$ cat src/rtl/branch_resolve_unit.sv
// branch_resolve_unit: registered branch resolver with a valid/ready handshake.
// It resolves six signed and four unsigned branch conditions and returns next_pc,
// taken and mispredict one cycle after a request is accepted.
// Optional macro BRANCH_PREDICT_EN builds a per-PC 2-bit saturating predictor.
// Without the macro the prediction is static not-taken.
module branch_resolve_unit #(
  parameter int unsigned WIDTH    = 32,
  parameter int unsigned DEPTH    = 16,
  parameter int unsigned ID_WIDTH = 32
) (
  input  logic                clk,
  input  logic                reset,
  input  logic                in_valid,
  output logic                in_ready,
  input  logic [WIDTH-1:0]    pc_in,
  input  logic [ID_WIDTH-1:0] instr_id,
  input  logic [WIDTH-1:0]    rs,
  input  logic [WIDTH-1:0]    rt,
  input  logic [WIDTH-1:0]    rd,
  output logic                out_valid,
  input  logic                out_ready,
  output logic [WIDTH-1:0]    next_pc,
  output logic                taken,
  output logic                is_branch,
  output logic                pred_taken,
  output logic                mispredict
);

  logic             accept;
  logic             br_c;
  logic             cond_c;
  logic             pred_c;
  logic [WIDTH-1:0] target_c;
  logic [WIDTH-1:0] npc_c;

  // Single output stage: a new request is accepted whenever the held result leaves or is absent.
  assign in_ready = !out_valid || out_ready;
  assign accept   = in_valid && in_ready;

  // Decode the branch code and evaluate its condition.
  always_comb begin
    br_c   = 1'b1;
    cond_c = 1'b0;
    case (instr_id)
      ID_WIDTH'(15): cond_c = (rs == rt);
      ID_WIDTH'(16): cond_c = (rs != rt);
      ID_WIDTH'(17): cond_c = ($signed(rs) >  $signed(rt));
      ID_WIDTH'(18): cond_c = ($signed(rs) >= $signed(rt));
      ID_WIDTH'(19): cond_c = ($signed(rs) <  $signed(rt));
      ID_WIDTH'(20): cond_c = ($signed(rs) <= $signed(rt));
      ID_WIDTH'(21): cond_c = (rs >  rt);
      ID_WIDTH'(22): cond_c = (rs >= rt);
      ID_WIDTH'(23): cond_c = (rs <  rt);
      ID_WIDTH'(24): cond_c = (rs <= rt);
      default:       br_c   = 1'b0;
    endcase
  end

  // Target wraps modulo 2^WIDTH; non-taken or non-branch falls through to pc_in.
  assign target_c = pc_in + rd;
  assign npc_c    = cond_c ? target_c : pc_in;

`ifdef BRANCH_PREDICT_EN
  localparam int unsigned IDX_W = (DEPTH > 2) ? $clog2(DEPTH) : 1;

  logic [1:0]       ctr [DEPTH];
  logic [IDX_W-1:0] idx;

  assign idx    = pc_in[IDX_W-1:0];
  assign pred_c = br_c && ctr[idx][1];

  // Saturating counter update on every accepted branch; reset returns all entries to weakly not-taken.
  always_ff @(posedge clk or posedge reset) begin
    if (reset) begin
      for (int i = 0; i < int'(DEPTH); i++) begin
        ctr[i] <= 2'b01;
      end
    end else if (accept && br_c) begin
      if (cond_c && (ctr[idx] != 2'b11)) begin
        ctr[idx] <= ctr[idx] + 2'b01;
      end else if (!cond_c && (ctr[idx] != 2'b00)) begin
        ctr[idx] <= ctr[idx] - 2'b01;
      end
    end
  end
`else
  assign pred_c = 1'b0;
`endif

  // Result register: loads on accept, drains on out_ready, holds under backpressure.
  always_ff @(posedge clk or posedge reset) begin
    if (reset) begin
      out_valid  <= 1'b0;
      next_pc    <= '0;
      taken      <= 1'b0;
      is_branch  <= 1'b0;
      pred_taken <= 1'b0;
      mispredict <= 1'b0;
    end else if (accept) begin
      out_valid  <= 1'b1;
      next_pc    <= npc_c;
      taken      <= cond_c;
      is_branch  <= br_c;
      pred_taken <= pred_c;
      mispredict <= br_c && (pred_c != cond_c);
    end else if (out_ready) begin
      out_valid  <= 1'b0;
    end
  end

endmodule

$ cat config.mk
export PLATFORM = asap7
export DESIGN_NAME = branch_resolve_unit
export DESIGN_NICKNAME = d
export VERILOG_FILES = /design/src/rtl/branch_resolve_unit.sv
export SDC_FILE = /design/constraint.sdc
export NUM_CORES = 1
export LEC_CHECK = 0
export BUFFER_PORTS_ARGS = -buffer_cell BUFx2_ASAP7_75t_R
export CAP_MARGIN = 20
export CORE_AREA = 0.8 0.8 15.9 16.1
export CORNER = WC
export DETAILED_ROUTE_END_ITERATION = 6
export DIE_AREA = 0 0 16.7 16.9
export SETUP_SLACK_MARGIN = 10.0
export SLEW_MARGIN = 15
export SYNTH_ARGS = -nofsm -noshare
export SYNTH_HDL_FRONTEND = slang
export SYNTH_SLANG_ARGS = --single-unit
$ cat constraint.sdc
# times in ps, capacitances in fF
create_clock -name clk -period 1800 [get_ports clk]
set_clock_uncertainty 5 [all_clocks]
set_input_delay 90 -clock clk [delete_from_list [all_inputs] [get_ports clk]]
set_output_delay 90 -clock clk [all_outputs]
set_load 10 [all_outputs]
# --- Yosys cells after proc, flatten, opt, wreduce, memory -nomap -nowiden ---
# Cells that the tools add are included.
totals:
  ff_bits: 36
  in_bits: 164
op_classes:
  n_addsub: 1
  magnitude_cmp: 8
  eq_ne: 12
  mux: 5
  reduce_logical: 6
op_table:
  columns: ["op", "count"]
  rows:
  - ["32-bit by 5-bit equality test with 1-bit output, second input constant", 9]
  - ["32-bit greater-or-equal comparator", 2]
  - ["32-bit > comparator", 2]
  - ["32-bit less-or-equal comparator", 2]
  - ["32-bit less-than comparator", 2]
  - ["32-bit adder", 1]
  - ["32-bit equality test", 1]
  - ["32-bit by 4-bit equality test with 1-bit output, second input constant", 1]
  - ["32-bit 2-to-1 mux", 1]
  - ["32-bit inequality test", 1]
  - ["1-bit one-hot mux with 10 select lines", 1]
  - ["10-bit OR reduction", 1]
  - ["1-bit 2-to-1 mux", 3]
  - ["1-bit logical AND", 2]
  - ["2-bit nonzero test", 1]
  - ["1-bit logical NOT", 1]
  - ["1-bit logical OR", 1]

# --- Depth between registers and ports, before layout ---
# Gate-level depths: netlist of run 1.
depth:
  ltp_word: 4
  mapped_depth: 13
  depth_no_buf: 13

# --- Worst setup path before layout of run 1 ---
# OpenSTA, ideal clock, no wires.
synth_timing:
  path_type: "input to register"
  from: "input rs[15]"
  to: "register next_pc[10]"
  setup_ps: 34.9
  arrival_ps: 642.6
  slack_ps: 1117.5
  stages: 12
  path_cell_list: "XOR2x2 OR4x1 OR4x1 OR4x2 OR3x1 AOI22x1 OR3x2 AOI211x1 BUFx6f AND2x4 NOR3x1 OA31x2"
synth_between:
  elab_chain_len: 3
  word_cells_on_any_way: 12
  cone_classes: "order compare: 8; eq/ne: 2; mux: 2"
synth_lines:
  columns: ["item", "line", "source"]
  rows:
  - ["start: declaration", "17", "input logic [WIDTH-1:0] rs,"]
  - ["32-bit less-or-equal comparator, or another cell as far along", "54", "ID_WIDTH'(24): cond_c = (rs <= rt);"]
  - ["1-bit one-hot mux with 10 select lines (*)", "44", "case (instr_id)"]
  - ["32-bit 2-to-1 mux (*)", "61", "assign npc_c = cond_c ? target_c : pc_in;"]
  - ["end signal: assignment", "101", "next_pc <= npc_c;"]
  - ["end: declaration", "22", "output logic [WIDTH-1:0] next_pc,"]
# Mark *: on every way between the ends. The rest lies on a longest branch, timed or not.
# A chain may end at the register's enable or synchronous reset.

# --- Final worst setup path of run 1 ---
layout_timing:
  from: "input rs[14]"
  to: "register next_pc[31]"
# Same word-level chain as after synthesis.

==> results.sh, run 1 <==
export IMPL_avgViaCountPerCell=6.628
export IMPL_p_sw_w=0.00003485
export IMPL_fin_util_pct=43.04
export IMPL_grt_use_m3_pct=16.21
export IMPL_max_vdd_ir_drop_uv=386.0
export IMPL_num_io_pins=202
export IMPL_max_freq_mhz=1457
export IMPL_start_util_pct=34.51
export IMPL_grt_overflow=0
export IMPL_yosysSeqAreaShare_pct=16.88
export IMPL_post_route_period_util_pct=38.14
export IMPL_final_antenna_net_count=0
export IMPL_drtPass1Iterations=4
export IMPL_ff2ff_path_depth=5
export IMPL_port_buffers=200
export IMPL_slew_violations=0
export IMPL_diodes=0
export IMPL_p_total_w=0.00008713
export IMPL_drt_iter0_markers=84
export IMPL_critPathTopFamily="simple AND/OR/NAND/NOR gates"
export IMPL_p_per_area_nw_per_um2=888.8
export IMPL_numCtsBuffers=5
export IMPL_hold_viol=0
export IMPL_cts_tree="done"
export IMPL_groute_usage_overall_pct=7.997
export IMPL_grt_max_degree=36
export IMPL_die_w_um=16.70
export IMPL_ys_top_cells_by_count="INVx1, AO21x1, AND2x2"
export IMPL_postSynthCellCount=644
export IMPL_setup_viol=0
export IMPL_htree_levels=2
export IMPL_route_detailed_drc=0
export IMPL_vias=6515
export IMPL_cpPeakStageDelay_ps=88
export IMPL_globalplace_congestion=0.5414
export IMPL_path_buf_inv=1
export IMPL_areaGrowthSynthToFinish_pct=24.70
export IMPL_synth_most_common_cell="INVx1"
export IMPL_grt_pass1_wl_um=2959
export IMPL_drv_cap=0
export IMPL_worst_pin_slew_ps=205.1
export IMPL_row_count=56
export IMPL_clock_root_buffer="BUFx4"
export IMPL_status="completed"
export IMPL_die_area_um2=282.2
export IMPL_post_cts_setup_buffers=0
export IMPL_grtUsagem2_pct=16.95
export IMPL_cp_arrival_ps=733
export IMPL_min_path_type="in -> async"
export IMPL_worstReg2RegStart="out_valid"
export IMPL_comb_power_share_pct=61.8
export IMPL_clk_latency_ps=79
export IMPL_grt_setup_unrepaired="false"
export IMPL_drive_gt1_share_pct=56.95
export IMPL_r2r_end="next_pc[1]"
export IMPL_path_cells="BUFx2, XOR2x2, OR4x1, OR4x1, OR4x2, NAND2x1, AO33x2, AO31x2, AOI221x1, NAND2x1, AND3x1, OA31x2"
export IMPL_clkTransAtPathRegs_ps=35
export IMPL_grt_pass1_vias=6340
export IMPL_cts_resized=0
export IMPL_nets=1035
export IMPL_yosysTopAreaCellShare_pct=16.88
export IMPL_synth_warnings=1
export IMPL_ys_top_cells_by_area="DFFASRHQNx1, XOR2x2, XNOR2x2, AO21x1, AND2x2"
export IMPL_required_ps=1846
export IMPL_dpl_cell_count=973
export IMPL_internal_power_w=0.00005128
export IMPL_ctsHoldBuffers=0
export IMPL_maxSlewHeadroom_pct=35.92
export IMPL_clock_path_buffers=2
export IMPL_synth_cell_type_count=45
export IMPL_hpwl_um=1595
export IMPL_synth_seq_cells=35
export IMPL_drt_total_wl_um=1879
export IMPL_die_h_um=16.90
export IMPL_r2r_setup_slack_ps=1228
export IMPL_clock_sinks=35
export IMPL_fin_cells=983
export IMPL_p_sw_share_pct=39.99
export IMPL_synth_top_cell_by_area="DFFASRHQNx1"
export IMPL_synthArstFlopShare_pct=100.0
export IMPL_synth_avg_cell_area_um2=0.1221
export IMPL_crit_type="in -> reg"
export IMPL_crit_fanout=6
export IMPL_synthFlopType="DFFASRHQNx1"
export IMPL_top_usage_layer="M2"
export IMPL_m4_usage_pct=3.087
export IMPL_leakage_nw=1010
export IMPL_start_kind="input pin"
export IMPL_endpoint_kind="flip-flop"
export IMPL_core_um2=227.8
export IMPL_p_clk_share_pct=15.9
export IMPL_p_seq_share_pct=22.3
export IMPL_critPathSlowestCell="OR4x2"
export IMPL_syn_area_um2=78.62
export IMPL_fin_tns_setup_ps=0
export IMPL_fin_crit_ps=686.4
export IMPL_routedWlPerCell_um=1.911
export IMPL_fill_cells=1257
stage by stage:
step | setup WS [ps] | hold WS, ps | instance area (um^2)
after global placement | 1035 | 102.0 | 96.64
after floorplan | 1118 | 95.04 | 80.10
final | 1114 | 6.092 | 98.04
after CTS | 1118 | 49.07 | 97.60
after detailed placement | 1029 | 104.2 | 96.64
after global routing | 1099 | 1.746 | 98.04
layout by cell type (no fill, tap or decap), types with 6 or more instances in the layout:
| cell | n |
|---|---|
| AND4x1 | 9 |
| DFFASRHQNx1 | 35 |
| OR3x1 | 17 |
| OR4x1 | 15 |
| OA21x2 | 47 |
| AND3x1 | 12 |
| OR2x2 | 16 |
| AND2x2 | 61 |
| OA211x2 | 8 |
| INVx1 | 80 |
| TIEHIx1 | 35 |
| AO221x1 | 7 |
| BUFx2 | 202 |
| OAI21x1 | 7 |
| NOR2x1 | 7 |
| XNOR2x2 | 43 |
| OR5x1 | 6 |
| XOR2x2 | 47 |
| NOR3x1 | 6 |
| OA31x2 | 8 |
| MAJx2 | 38 |
| AO21x1 | 78 |
| NAND2x1 | 18 |
| XNOR2x1 | 19 |
state kept, by name, summed over array words and instances (netlist names):
register,flops
out_valid,1
is_branch,1
next_pc,32
taken,1
area by class of cell:
cell class	instances	area [um^2]	share of cell area [%]
Tie cell	36	1.575	1.606
Clock buffer	7	0.8894	0.9072
Multi-Input combinational cell	507	60.24	61.45
Inverter	81	3.558	3.629
Timing Repair Buffer	204	15.16	15.47
Clock inverter	1	0.07290	0.07436
Tap cell	112	3.266	3.331
Sequential cell	35	13.27	13.53
worst max-delay path by stage:
| stage | slack (ps) | endpoint | cells after the start | start |
|---|---|---|---|---|
| 2_1_floorplan | 1118 | next_pc[10] | 12 | rs[15] |
| 3_3_place_gp | 1035 | next_pc[6] | 13 | rs[15] |
| 3_5_place_dp | 1029 | next_pc[31] | 12 | rs[14] |
| 4_1_cts | 1118 | next_pc[31] | 12 | rs[14] |
| 5_1_grt | 1099 | next_pc[31] | 12 | rs[14] |
| 6_report | 1114 | next_pc[31] | 12 | rs[14] |
per-layer routing:
layer  vias to the layer above  wire (um)
M2                        3436        715
M4                         103        184
M3                         357        881
M1                        2617          -
M6                           0          0
M7                           -          0
M5                           2         98
cell families (layout without fill, tap and decap cells):
kind of cell,Yosys count,after routing,synth area share (%)
AO/OA/AOI/OAI,185,185,26.41
XOR/XNOR,109,109,22.59
adder cells (fa/ha/maj),39,39,6.602
buffers and inverters,100,293,6.380
flip-flops,35,35,16.88
other,2,36,0.1113
AND/OR/NAND/NOR,174,174,21.03
worst register-to-register path, stage delays in order (launching register included):
cell and delay [ps]:
DFFASRHQNx1 96, OR2x2 106, NAND2x1 140, BUFx2 107
AND2x2 57, AO31x2 34
power groups by stage:
| stage | sequential (W) | clock, W | combinational (W) |
|---|---|---|---|
| 2_1_floorplan | 0.0000198 | 0 | 0.0000409 |
| 3_3_place_gp | 0.0000199 | 0 | 0.0000537 |
| 3_5_place_dp | 0.0000199 | 0 | 0.0000538 |
| 4_1_cts | 0.0000195 | 0.0000142 | 0.0000539 |
| 5_1_grt | 0.0000195 | 0.0000147 | 0.0000562 |
| 6_report | 0.0000194 | 0.0000138 | 0.0000539 |
Power figures use the tool's default switching activity.
==> inputs of run 2 (changes only) <==
==> constraint.sdc (replaced) <==
# times in ps, capacitances in fF
create_clock -name clk -period 690 [get_ports clk]
set_clock_uncertainty 5 [all_clocks]
set_input_delay 34.5 -clock clk [delete_from_list [all_inputs] [get_ports clk]]
set_output_delay 34.5 -clock clk [all_outputs]
set_load 10 [all_outputs]
==> run 2 against run 1 <==
Compared with the run above: register-to-register slack worse by 990 ps; global-route usage down 0.095 points; flip-flop and latch count unchanged; combinational power rose to 2.6 times the previous value; largest power group unchanged.
==> results.sh, run 2 (synthesis gave the netlist of run 1 again) <==
export IMPL_setup_viol=0
export IMPL_clock_root_buffer="BUFx4"
export IMPL_nets=1059
export IMPL_post_route_period_util_pct=87.93
export IMPL_hpwl_um=1609
export IMPL_core_um2=227.8
export IMPL_grt_overflow=0
export IMPL_ctsHoldBuffers=18
export IMPL_grt_max_degree=36
export IMPL_min_path_type="in -> async"
export IMPL_avgViaCountPerCell=6.534
export IMPL_row_count=56
export IMPL_port_buffers=200
export IMPL_m2Wirelength_um=739
export IMPL_vias=6580
export IMPL_dr_wl_m3_um=836
export IMPL_areaGrowthSynthToFinish_pct=26.74
export IMPL_post_cts_setup_buffers=0
export IMPL_status="completed"
export IMPL_cp_arrival_ps=654
export IMPL_clock_path_buffers=2
export IMPL_fin_tns_setup_ps=0
export IMPL_clk_latency_ps=79
export IMPL_start_kind="input pin"
export IMPL_htree_levels=2
export IMPL_hold_viol=0
export IMPL_clkTransAtPathRegs_ps=34
export IMPL_route_detailed_drc=0
export IMPL_mostFrequentLayoutCells="BUFx2, INVx1, AO21x1, AND2x2"
export IMPL_largest_register="next_pc"
export IMPL_endpoint_kind="flip-flop"
export IMPL_max_vdd_ir_drop_uv=1047
export IMPL_drt_iter0_markers=111
export IMPL_die_w_um=16.70
export IMPL_grt_pass1_wl_um=2934
export IMPL_p_total_w=0.0002257
export IMPL_crit_fanout=4
export IMPL_max_freq_mhz=1648
export IMPL_cts_tree="done"
export IMPL_groute_usage_overall_pct=7.902
export IMPL_die_area_um2=282.2
export IMPL_drtPass1Iterations=4
export IMPL_drv_cap=0
export IMPL_cts_resized=0
export IMPL_routedWlPerCell_um=1.854
export IMPL_final_common_cell="BUFx2"
export IMPL_largest_reg_flops=32
export IMPL_numCtsBuffers=5
export IMPL_diodes=0
export IMPL_die_h_um=16.90
export IMPL_required_ps=737
export IMPL_grt_setup_unrepaired="false"
export IMPL_m4WireLength_um=182
export IMPL_maxSlewHeadroom_pct=23.88
export IMPL_crit_type="in -> reg"
export IMPL_start_util_pct=34.51
export IMPL_globalplace_congestion=0.5801
export IMPL_drt_total_wl_um=1867
export IMPL_worst_pin_slew_ps=243.6
export IMPL_fin_crit_ps=606.7
export IMPL_slew_violations=0
export IMPL_num_io_pins=202
export IMPL_clock_sinks=35
export IMPL_grt_pass1_vias=6338
export IMPL_final_antenna_net_count=0
export IMPL_p_per_area_nw_per_um2=2265
export IMPL_drive_gt1_share_pct=58.10
export IMPL_leakage_nw=1036
-- run 2: changes by cell type in the layout (fill, tap and decap cells not counted) --
| cell | delta |
|---|---|
| BUFx3 | +1 |
| INVx3 | -1 |
| BUFx6f | +2 |
| BUFx10 | -2 |
| INVx4 | +1 |
| BUFx8 | +1 |
| BUFx12 | -1 |
| BUFx2 | +23 |
-- run 2: per-layer routing --
| metal | GRT usage (%) | part of all wire (%) | vias up |
|---|---|---|---|
| M1 | - | - | 2662 |
| M2 | 17.24 | 40 | 3454 |
| M3 | 15.53 | 45 | 360 |
| M4 | 2.963 | 9.7 | 104 |
| M5 | 2.912 | 5.8 | 0 |
| M6 | 0 | 0 | 0 |
| M7 | 0 | 0 | - |
-- run 2: critical path, cell delays in order --
cell	delay [ps]
BUFx2	24
BUFx2	34
AND2x2	35
FAx1	38
INVx1	24
MAJx2	46
OA211x2	59
OA21x2	43
OA21x2	40
OR4x1	58
AO222x2	68
AO21x1	34
AO22x1	42
XNOR2x2	45
OA21x2	29
-- run 2: power breakdown --
group	total [W]	switching [W]	internal, W
logic	0.000140	0.0000728	0.0000665
registers	0.0000505	0.00000166	0.0000488
clock network	0.0000350	0.0000166	0.0000184
total	0.000226	0.0000910	0.000134
-- run 2: per-stage QoR --
stage | util (%) | hold WS, ps | instance area, um^2 | std cells | worst slack, ps
3_5_place_dp | 42.75 | 86.13 | 97.38 | 981 | 5.407
5_1_grt | 43.74 | 5.180 | 99.64 | 1007 | 69.92
4_1_cts | 43.74 | 4.215 | 99.64 | 1007 | 85.28
6_report | 43.74 | 6.443 | 99.64 | 1007 | 83.30
2_1_floorplan | - | 52.63 | 80.10 | 678 | 63.03
3_3_place_gp | 42.75 | 85.20 | 97.38 | 981 | 7.382
-- run 2: final timing paths --
| check | slack, ps | start | to | depth (start not counted) |
|---|---|---|---|---|
| worst min-delay path | 6 | reset | next_pc[3] | 2 |
| worst min register to register | 99 | next_pc[23] | next_pc[23] | 2 |
| worst max register to register | 234 | out_valid | next_pc[1] | 5 |
| worst max-delay path | 83 | pc_in[0] | next_pc[30] | 15 |
| max in group asynchronous | 620 | reset | next_pc[19] | 2 |
| min in group clk | 8 | pc_in[22] | next_pc[22] | 3 |
-- run 2: layout make-up --
| class | count | area, um^2 |
|---|---|---|
| multi-input combinational | 507 | 60.24 |
| tie | 36 | 1.575 |
| sequential | 35 | 13.27 |
| clock buffer | 7 | 0.8602 |
| tap | 112 | 3.266 |
| fill | 1272 | 128.2 |
| clock inverter | 1 | 0.08748 |
| inverter | 81 | 3.558 |
| timing repair buffer | 228 | 16.78 |
==> inputs of run 3 (changes only) <==
--- a/config.mk
+++ b/config.mk
@@ -7,10 +7,14 @@
 export LEC_CHECK = 0
 export BUFFER_PORTS_ARGS = -buffer_cell BUFx2_ASAP7_75t_R
 export CAP_MARGIN = 20
-export CORE_AREA = 0.8 0.8 15.9 16.1
+export CELL_PAD_IN_SITES_DETAIL_PLACEMENT = 2
+export CELL_PAD_IN_SITES_GLOBAL_PLACEMENT = 2
+export CORE_AREA = 0.8 0.8 16.6 16.8
 export CORNER = WC
 export DETAILED_ROUTE_END_ITERATION = 6
-export DIE_AREA = 0 0 16.7 16.9
+export DIE_AREA = 0 0 17.4 17.6
+export PLACE_DENSITY_LB_ADDON = 0.1
+export REMOVE_ABC_BUFFERS = 1
 export SETUP_SLACK_MARGIN = 10.0
 export SLEW_MARGIN = 15
 export SYNTH_ARGS = -nofsm -noshare
==> run 3 against run 2 <==
Compared with the run above: global-route usage up 1.0 points; cell area up 0.72%; final cell count up 1.6%; clock-buffer cell count shrank 2; first-iteration DRC count rose by 8.1%; largest power group unchanged.
==> results.sh, run 3 (synthesis gave the netlist of run 1 again) <==
export IMPL_status="completed"
export IMPL_clock_sinks=35
export IMPL_largest_reg_flops=32
export IMPL_path_buf_inv=3
export IMPL_cts_tree="done"
export IMPL_final_antenna_net_count=0
export IMPL_vias=6762
export IMPL_p_sw_share_pct=42.61
export IMPL_drt_iter0_markers=120
export IMPL_groute_usage_overall_pct=8.913
export IMPL_p_clk_share_pct=14.0
export IMPL_num_io_pins=202
export IMPL_final_common_cell="BUFx2"
export IMPL_place_area_um2=98.01
export IMPL_internal_power_w=0.0001276
export IMPL_seq_area_um2=13.27
export IMPL_globalplace_congestion=0.5497
export IMPL_hpwl_um=1882
export IMPL_min_path_type="in -> reg"
export IMPL_route_detailed_drc=0
export IMPL_avgViaCountPerCell=6.610
export IMPL_htree_levels=2
export IMPL_cpMostUsedCell="OA21x2"
export IMPL_clkTransAtPathRegs_ps=37
export IMPL_fill_cells=1678
export IMPL_die_area_um2=306.2
export IMPL_areaGrowthSynthToFinish_pct=27.65
export IMPL_core_um2=251.2
export IMPL_diodes=0
export IMPL_crit_fanout=4
export IMPL_p_per_area_nw_per_um2=2234
export IMPL_critPathTopFamily="compound AO/OA/AOI/OAI gates"
export IMPL_die_h_um=17.60
export IMPL_die_w_um=17.40
export IMPL_setup_viol=0
export IMPL_numCtsBuffers=5
export IMPL_hold_viol=0
export IMPL_drive_gt1_share_pct=58.56
export IMPL_p_seq_share_pct=22.6
export IMPL_required_ps=740
export IMPL_maxSlewHeadroom_pct=32.95
export IMPL_post_route_period_util_pct=87.51
export IMPL_port_buffers=200
export IMPL_crit_type="in -> reg"
export IMPL_grt_pass1_wl_um=3514
export IMPL_clock_root_buffer="BUFx4"
export IMPL_setup_ws_ps=86.16
export IMPL_endpoint_kind="flip-flop"
export IMPL_hold_slack_ps=3.399
export IMPL_clock_path_buffers=2
export IMPL_cp_arrival_ps=654
export IMPL_largest_register="next_pc"
export IMPL_drv_cap=0
export IMPL_max_vdd_ir_drop_uv=821.4
export IMPL_grt_overflow=0
export IMPL_mostFrequentLayoutCells="BUFx2, INVx1, AO21x1, AND2x2"
export IMPL_grt_pass1_vias=7078
export IMPL_max_freq_mhz=1656
export IMPL_drtPass1Iterations=4
export IMPL_slew_violations=0
export IMPL_grt_max_degree=35
export IMPL_fin_tns_setup_ps=0
export IMPL_drt_total_wl_um=2249
export IMPL_comb_power_share_pct=63.4
export IMPL_r2r_setup_slack_ps=237
export IMPL_start_kind="input pin"
export IMPL_nets=1069
export IMPL_place_ws_ps=-3.931
export IMPL_worst_pin_slew_ps=214.6
export IMPL_routedWlPerCell_um=2.198
export IMPL_leakage_nw=1041
export IMPL_path_cells="BUFx2, BUFx2, AND2x2, FAx1, INVx1, MAJx2, OA211x2, OA21x2, OA21x2, OR4x1, AO222x2, AO21x1, AO22x1, XNOR2x2, OA21x2"
export IMPL_row_count=59
export IMPL_post_route_cell_area_um2=100.4
export IMPL_cpPeakStageDelay_ps=68
export IMPL_multi_input_area_um2=60.24
export IMPL_fin_crit_ps=603.8
export IMPL_clk_latency_ps=83
export IMPL_p_sw_w=0.00009551
export IMPL_critPathSlowestCell="AO222x2"
export IMPL_start_util_pct=31.30
export IMPL_grt_setup_unrepaired="false"
[run 3: path summary, 6_finish.rpt]
check,cells after the start,end,start
max in group asynchronous,5,next_pc[22],reset
setup reg to reg,5,is_branch,out_valid
hold reg to reg,2,next_pc[23],next_pc[23]
hold / removal,3,next_pc[22],pc_in[22]
setup / recovery,15,next_pc[30],pc_in[0]
min in group asynchronous,4,next_pc[0],reset
[run 3: worst register-to-register path: stages, from the launching register on]
cell and delay (ps):
DFFASRHQNx1 98, OR2x2 49, NAND2x1 102, BUFx5 97
OR3x1 42, OA21x2 35
[run 3: cell type report]
cell class / instances / share of cell area [%]
timing repair buffer: 238 / 17.46
multi-input combinational: 507 / 60.03
sequential: 35 / 13.22
tie: 36 / 1.569
clock inverter: 3 / 0.2325
clock buffer: 5 / 0.5085
tap: 118 / 3.429
inverter: 81 / 3.545
[run 3: power by group through the flow]
stage / sequential [W] / clock (W) / combinational [W]
after global routing: 0.0000509 / 0.0000343 / 0.000149
after CTS: 0.0000506 / 0.0000329 / 0.000143
after detailed placement: 0.0000518 / 0 / 0.000141
after global placement: 0.0000517 / 0 / 0.000140
after floorplan: 0.0000516 / 0 / 0.000104
final: 0.0000506 / 0.0000314 / 0.000142
[run 3: stage by stage]
stage | std cells | total power [W] | utilization (%)
2_1_floorplan | 659 | 0.0001552 | -
3_3_place_gp | 993 | 0.0001917 | 39.02
3_5_place_dp | 993 | 0.0001931 | 39.02
4_1_cts | 1022 | 0.0002268 | 39.92
5_1_grt | 1023 | 0.0002339 | 39.95
6_report | 1023 | 0.0002242 | 39.95
[run 3: per-layer routing]
layer | GRT usage (%) | routed length [um]
M7 | 0 | 0
M6 | 0 | 0
M5 | 2.424 | 90
M4 | 3.360 | 204
M3 | 19.67 | 1130
M2 | 17.71 | 823
[run 3: timing repair]
item                      in CTS  in global routing
resized for setup              0                  0
hold endpoints to repair      29                  1
setup buffers                  0                  0
hold buffers                  21                  1
